==> src/rtl/spike_event_queue.sv <==
// spike_event_queue: per-neuron rising-edge detector feeding a timestamped
// first-word-fall-through event FIFO with a valid/ready drain and a
// saturating drop counter for events lost to a full queue.
module spike_event_queue #(
   parameter  int ID_W  = 2,
   parameter  int TS_W  = 8,
   parameter  int DEPTH = 8,
   localparam int EV_W  = ID_W + TS_W,
   localparam int LVL_W = $clog2(DEPTH) + 1
) (
   input  logic             clk,
   input  logic             rst_n,
   input  logic             in_valid,
   input  logic             spike_in,
   input  logic [ID_W-1:0]  spike_id,
   output logic             out_valid,
   input  logic             out_ready,
   output logic [EV_W-1:0]  out_data,
   output logic [LVL_W-1:0] level,
   output logic [7:0]       drop_cnt
);

   localparam int PTR_W = $clog2(DEPTH);
   localparam int N_ID  = 1 << ID_W;

   logic [TS_W-1:0]  r_ts;
   logic [N_ID-1:0]  r_prev;
   logic [EV_W-1:0]  r_mem [DEPTH];
   logic [PTR_W-1:0] r_rd_ptr;
   logic [PTR_W-1:0] r_wr_ptr;
   logic [LVL_W-1:0] r_level;
   logic [7:0]       r_drop;

   logic w_ev;
   logic w_full;
   logic w_empty;
   logic w_pop;
   logic w_push;
   logic w_drop;

   // A new event is a low-to-high transition of this neuron's sampled level.
   assign w_ev    = in_valid & spike_in & ~r_prev[spike_id];
   // Full/empty come from the occupancy count so wrapped pointers never alias.
   assign w_full  = (r_level == LVL_W'(DEPTH));
   assign w_empty = (r_level == '0);
   assign w_pop   = ~w_empty & out_ready;
   // A full queue still accepts an event when the head leaves in the same cycle.
   assign w_push  = w_ev & (~w_full | w_pop);
   assign w_drop  = w_ev & w_full & ~w_pop;

   // Timestamp, edge history, pointers, occupancy and drop counter.
   // NOTE: state registers use <= so every block sees pre-edge values regardless of evaluation order.
   always_ff @(posedge clk) begin
      if (!rst_n) begin
         r_ts     <= '0;
         r_prev   <= '0;
         r_rd_ptr <= '0;
         r_wr_ptr <= '0;
         r_level  <= '0;
         r_drop   <= '0;
      end else begin
         r_ts <= r_ts + TS_W'(1);
         if (in_valid) begin
            r_prev[spike_id] <= spike_in;
         end
         if (w_push) begin
            r_wr_ptr <= r_wr_ptr + PTR_W'(1);
         end
         if (w_pop) begin
            r_rd_ptr <= r_rd_ptr + PTR_W'(1);
         end
         case ({w_push, w_pop})
            2'b10:   r_level <= r_level + LVL_W'(1);
            2'b01:   r_level <= r_level - LVL_W'(1);
            default: r_level <= r_level;
         endcase
         if (w_drop && (r_drop != 8'hFF)) begin
            r_drop <= r_drop + 8'd1;
         end
      end
   end

   // Event storage: writes the {id, ts} word at the tail on an accepted push.
   // NOTE: the array has no reset; entries are only read after being written, and level gates validity.
   always_ff @(posedge clk) begin
      if (rst_n && w_push) begin
         r_mem[r_wr_ptr] <= {spike_id, r_ts};
      end
   end

   assign out_valid = ~w_empty;
   assign out_data  = r_mem[r_rd_ptr];
   assign level     = r_level;
   assign drop_cnt  = r_drop;

endmodule

==> config.mk <==
export PLATFORM = asap7
export DESIGN_NAME = spike_event_queue
export DESIGN_NICKNAME = d
export VERILOG_FILES = /design/src/rtl/spike_event_queue.sv
export SDC_FILE = /design/constraint.sdc
export NUM_CORES = 1
export LEC_CHECK = 0
export ABC_AREA = 1
export BUFFER_PORTS_ARGS = -buffer_cell BUFx2_ASAP7_75t_R
export CAP_MARGIN = 20
export CORE_MARGIN = 1
export CORE_UTILIZATION = 51
export CORNER = WC
export CTS_BUF_LIST = BUFx8_ASAP7_75t_R
export DETAILED_ROUTE_END_ITERATION = 8
export PLACE_DENSITY_LB_ADDON = 0.2
export SLEW_MARGIN = 20
export SYNTH_ARGS = -nofsm -noshare
export SYNTH_HDL_FRONTEND = slang
export SYNTH_SLANG_ARGS = --single-unit
==> constraint.sdc <==
# times in ps, capacitances in fF
create_clock -name clk -period 618 [get_ports clk]
set_clock_uncertainty 5 [all_clocks]
set_input_delay 123.6 -clock clk [delete_from_list [all_inputs] [get_ports clk]]
set_output_delay 123.6 -clock clk [all_outputs]
set_load 1 [all_outputs]
==> metrics list, run 1 <==
- Setup total negative slack on the finished layout was measured at 0 ps.
- For the worst setup path, the data arrival time is 460 ps.
- Total grt overflow: 0
* Height of the die: 15.14 microns
- Syn. warnings: 1
- Dividing the detail-routed wire length by the instance count gives 2.108 microns.
* Distinct cell type count after synthesis: 28
- After filler insertion, the fill cell instance count of the layout stands at 908.
* DRC: 0
- Ys async rst share: 0%
- Area added between synthesis and finish: 6.146%
- Sinks on the clock net: 113
- 0 antenna diodes ended up in the layout.
- H-tree levels: 4
* Global-route wire length before repair: 2771 microns
* Highest ir drop seen on vdd: 1.802 mV
- After the first detailed-routing iteration, the DRC count stood at 146.
- Data on the critical path is required at its endpoint by 489 ps.
- By count the netlist is led by AO21x1, DFFHQNx1, INVx1, OAI21x1, BUFx2.
- Classification of the worst setup path: register to primary output
- Syn Std Cell Area: 88.01 sq um
- Clock tree from TritonCTS: done
- Final setup vio count: 0
* Flip-flop cell with the highest count after synthesis: DFFHQNx1
* Multi-input logic area: 46.19 sq um
- The floorplan step defined a die boundary enclosing 229.1 sq um.
- After layout, the minimum clock period comes to 588.9 ps.
- A synthesized cell averages 0.1252 sq um.
- For this run, the register share of the synthesized area comes to 37.44%.
- Max-cap violations in this run came to 0.
* RSZ-0062 raised after global routing: no
- The design draws 515.0 uW.
- Die W: 15.14 microns
- After detailed routing, the total wire length is 1718 microns.
* # IOs: 30
* # hold bufs at CTS: 0
* Clock buffer depth: 2
* Peak clock frequency supported by timing: 1698 MHz
- Entering global routing, the biggest net connects 41 pins.
- Std-Cell Rows: 48
* Share of cells above drive strength 1: 22.39%
- At the pin with the least slew margin, the transition time is 241.9 ps.
- The via count of the first global-routing pass came to 5698.
- When the netlist entered floorplanning its net count stood at 711.
- The synthesized design spends more area on one cell type than any other, namely DFFHQNx1.
- Max-slew violation count: 0
- Pre-Repair DR Iteration Count: 4
- Cells after Synth: 703
- In this run the static leakage power is 1.158 uW.
* Type of the tightest min-delay check: register to register
* Worst-path fanout max: 40
* Count of cells resized by post-cts repair: 0
- The worst setup path is captured at a primary output.
- Sum of net half-perimeters after detailed placement: 1176 microns
* Std-Cell Core Area: 169.4 sq um
* Total setup buffers inserted after CTS: 0
* Storage cell area: 32.97 sq um
* Worst Setup Start Kind: register
* Number of port buffers: 29
- Buffers inserted during clock tree synthesis total 17.
- The congestion estimate from routability-driven global placement came to 0.5446.
- Proportion of netlist area held by the largest area contributor: 37.44%
- At the later pin of the worst-skew pair, clock insertion delay measures 89 ps.
- After detailed routing, the number of vias per cell comes to 7.244.
* Most area-consuming cells after synthesis: DFFHQNx1, AO21x1, OAI21x1, NAND2x2, OR4x1
- The flow ran to the end, and the final reports show no timing, DRC or antenna violations.
- Most common cell in the netlist: AO21x1
- Effective utilization at floorplan: 51.96%
- Worst max-slew margin expressed relative to the limit: 24.41%
- Synth Register Bits: 113
- The net count of the finished layout is 714.
- Via count: 5904
- The root buffer cell chosen for the clock tree is BUFx8.
- Clock-pin slew was measured on the worst setup and hold paths at 22 ps.
- Of the available clock period, the critical path in the final layout requires 95.28%.
* Aggregate global-route resource usage: 9.497%
* Total count of hold-check failures in the final report: 0
- P per Cell Area: 5513 nW/um^2
- The count of nets left with antenna violations once routing finished came out at 0.
==> cell families after synthesis <==
kind of cell	synth area share, %
compound gates	29.32
xor+xnor	0.5467
fa+ha+maj	0.2319
buf+inv	10.07
flops	37.44
simple gates	22.38
==> metrics by stage <==
step / utilization, % / hold WS [ps] / area (sq um) / std cells / worst slack, ps
finish: 55.16 / 76.11 / 93.41 / 815 / 29.14
global placement: 52.65 / 73.65 / 89.17 / 783 / 50.77
global route: 55.16 / 78.99 / 93.41 / 815 / 7.142
floorplan: - / 71.32 / 88.00 / 703 / 128.9
detailed placement: 52.65 / 75.56 / 89.17 / 783 / 41.05
CTS: 55.16 / 75.87 / 93.41 / 815 / 26.60
==> worst paths after layout <==
check / startpoint / to / slack [ps] / depth (start not counted)
max: register / out_data[6] / 29 / 6
min: drop_cnt[7]$_SDFFE_PN0P_ / drop_cnt[7]$_SDFFE_PN0P_ / 76 / 1
max reg2reg: level[2]$_SDFFE_PN0P_ / r_mem[1][6]$_DFFE_PP_ / 69 / 8
min reg2reg: drop_cnt[7]$_SDFFE_PN0P_ / drop_cnt[7]$_SDFFE_PN0P_ / 76 / 1
==> power by group <==
group / internal, uW / switching (uW)
clock network: 84.3 / 72.0
registers: 196 / 10.1
logic: 70.5 / 80.4
==> critical path, cell delays in order (launching register included) <==
cell	delay (ps)
DFFHQNx2	96
INVx2	107
AO21x1	52
AO21x1	27
AO21x1	35
NAND2x1	16
BUFx2	30
==> area by class of cell <==
type	instances	area share (%)
multi-input combinational	446	49.45
sequential	113	35.29
inverter	81	3.918
timing repair buffer	47	3.808
clock inverter	14	1.171
clock buffer	18	3.371
tap	96	2.997
==> registers in the layout (all words and copies together), names as in the netlist, named ones only <==
name and count:
r_prev 4, r_ts 8, r_mem 80, level 4
r_wr_ptr 3, r_rd_ptr 3, drop_cnt 8
==> placed cells by master, fill, tap and decap left out, types with 3 or more instances in the layout <==
cell	n
NAND2x2	43
DFFHQNx1	112
OA211x2	4
NOR2x1	25
AND3x1	16
INVx1	75
NAND2x1	28
XOR2x2	3
AND2x2	8
OA21x2	12
BUFx8	18
AOI21x1	12
INVx3	9
NOR3x1	5
OAI21x1	77
INVx2	6
OR4x1	40
BUFx3	4
BUFx2	42
AO21x1	157
INVx4	3
OR3x1	7
==> per-layer routing <==
metal | GRT usage [%] | share of wire, % | up-vias | wire length [microns]
M1 | - | - | 2359 | -
M2 | 21.96 | 40 | 3258 | 686
M3 | 19.16 | 51 | 258 | 881
M4 | 2.737 | 7.3 | 29 | 125
M5 | 2.272 | 1.5 | 0 | 25
M6 | 0 | 0 | 0 | 0
M7 | 0 | 0 | - | 0
(Power assumes the default switching activity.)
==> run 2: changes to the inputs <==
RECOVER_POWER = 25   (was default)
==> run 2 against run 1 <==
Compared with the run above:
- non-clock buffer count did not move
- combinational power barely moved
- core utilization barely moved
- largest power group unchanged
- flip-flop and latch count did not move
- final area barely moved
- sequential share of layout area barely moved
- hold slack did not move
- sequential power barely moved
- count of clock-buffer cells in the layout did not move
- via count barely moved
- die area did not move
- worst setup slack did not move
==> metrics list, run 2 (synthesis results as in run 1) <==
* Outcome: finished, final reports clean
- Effective utilization at floorplan: 51.96%
- Clock period minus final worst setup slack: 588.9 ps
- H-tree levels: 4
- # hold bufs at CTS: 0
- The setup path with the least slack is of type register to primary output.
- List of cells traversed by the critical path: INVx2 > AO21x1 > AO21x1 > AO21x1 > NAND2x1 > BUFx2
* Peak clock frequency supported by timing: 1698 MHz
- Clock buffer depth: 2
* Buffer cell driving the clock tree root: BUFx8
- Violation count after the first detailed-route iteration: 146
- For this design the ratio of total power to cell area is 5512 nW/um^2.
- Most frequent standard cell in the layout excluding fill and tap cells: AO21x1
- Setup repair after global routing left no endpoint under its margin.
* Worst EP arrival: 460 ps
- Worst max-slew margin expressed relative to the limit: 24.41%
- In this run the most used layer during global routing was M2.
* Drt total wl: 1719 microns
- Summing over every cut layer, the via total after detailed routing is 5905.
- Worst Setup Start Kind: register
* Final WS setup: 29.14 ps
- Max reg flops: 80
- The final layout contains 714 nets.
- Commonest cells after routing, fill and taps aside: AO21x1, DFFHQNx1, INVx1, OAI21x1, NAND2x2
* Max-slew violation count: 0
* Die W: 15.14 microns
* Clock transition at the register clock pins on the worst setup and hold paths after CTS: 22 ps
- Cells with a size suffix above 1 make up 21.97% of the layout.
- The floorplan step defined a die boundary enclosing 229.1 sq um.
- Compared with the post-synthesis result, the final layout area differs by 6.080%.
* Required time of the critical path: 489 ps
- Type of the tightest min-delay check: register to register
- Total negative setup slack: 0 ps
* Peak per-stage delay on the critical path: 107 ps
- After detailed routing, the number of remaining DRC violations is 0.
- After global routing the overflow that remains totals 0.
- The worst path uses 95.28% of the clock period.
* Highest ir drop seen on vdd: 1.801 mV
* Worst slack at placement: 41.05 ps
* Clock tree from TritonCTS: done
- Pin count of the biggest net entering global routing: 41
- The floorplan has 48 rows.
- GR M4 Demand/Resource: 2.737%
- Height of the die: 15.14 microns
- The critical path contains buffers and inverters numbering 2 combined.
- The core region is 169.4 sq um.
- Among all stages on the critical path, the largest delay is contributed by INVx2.
- Dividing the detail-routed wire length by the instance count gives 2.109 microns.
- At the pin with the least slew margin, the transition time is 241.9 ps.
* Cell occurring most often along the worst timing path: AO21x1
- The via count of the first global-routing pass came to 5698.
* Count of cells resized by post-cts repair: 0
* Total count of hold-check failures in the final report: 0
- Global routing consumed, on the M2 layer, 21.96% of the routing resources.
- Sinks on the clock net: 113
- Number of vias per cell after detailed routing: 7.245
* Sum of net half-perimeters after detailed placement: 1176 microns
* Max capacitance violation total: 0
* Antenna cell count: 0
- Worst-path fanout max: 40
- Among cell families on the critical path, the largest total delay comes from buffers and inverters.
* Final setup vio count: 0
- Global-route wire length before repair: 2771 microns
- The pre-antenna-repair detailed-routing pass consisted of 4 iterations.
- Placer Congestion: 0.5446
- STA classifies the critical path endpoint as a primary output.
- Routed Antenna Nets: 0
* Fraction of M3 tracks used by global routing: 19.16%
- The number of clock buffers added by TritonCTS is 17.
- Source-to-sink clock delay at the later pin of the worst-skew pair: 89 ps
- # IOs: 30
- Register with the most flip-flops: r_mem
- Summed over all cells, the static leakage comes to 1.156 uW.
- Input and output buffers added on the ports amount to 29.
- Total setup buffers inserted after CTS: 0
- Measured on the finished design, the core utilization comes to 55.12%.
- Aggregate global-route resource usage: 9.497%
## run 2: changes by cell type in the layout (fill, tap and decap cells not counted)
cell    previous run  this run
INVx1             75        77
AND3x1            16        17
AND3x2             1         0
INVx2              6         5
INVx3              9         8
## run 2: metal layers
layer	wire length [microns]	share of wire (%)	vias up
M7	0	0	-
M6	0	0	0
M5	25	1.5	0
M4	125	7.3	29
M3	881	51	259
M2	687	40	3258
M1	-	-	2359
## run 2: final cells by class
cell class              instances  area (sq um)
repair buffers                 47         3.558
fillers                       911         76.01
clock buffers                  18         3.149
well taps                      96         2.799
clock inverters                14         1.094
flip-flops and latches        113         32.97
inverters                      81         3.616
multi-input cells             446         46.17
## run 2: final timing paths
path | from | endpoint | slack [ps] | cells after the start
setup / recovery | register | out_data[6] | 29 | 6
hold / removal | drop_cnt[7]$_SDFFE_PN0P_ | drop_cnt[7]$_SDFFE_PN0P_ | 76 | 1
setup reg to reg | level[2]$_SDFFE_PN0P_ | r_mem[1][6]$_DFFE_PP_ | 61 | 8
hold reg to reg | drop_cnt[7]$_SDFFE_PN0P_ | drop_cnt[7]$_SDFFE_PN0P_ | 76 | 1
## run 2: power breakdown
group          switching [uW]  internal (uW)
clock network            72.0           84.3
registers                10.1            196
logic                    80.4           70.1
## run 2: through the flow
stage	hold slack (ps)	cell area, sq um	std cells	total power, uW
2_1_floorplan	71.32	88.00	703	339.7
3_3_place_gp	73.65	89.17	783	362.8
3_5_place_dp	75.56	89.17	783	365.0
4_1_cts	75.87	93.41	815	518.0
5_1_grt	78.99	93.36	815	532.0
6_report	76.11	93.36	815	514.6
## run 2: worst register-to-register path, stage delays in order, from the launching register on
cell	delay (ps)
DFFHQNx1	103
AND3x1	57
NAND3x1	49
INVx1	44
NOR2x2	29
NAND2x2	27
BUFx3	65
OR3x1	118
OAI21x1	32
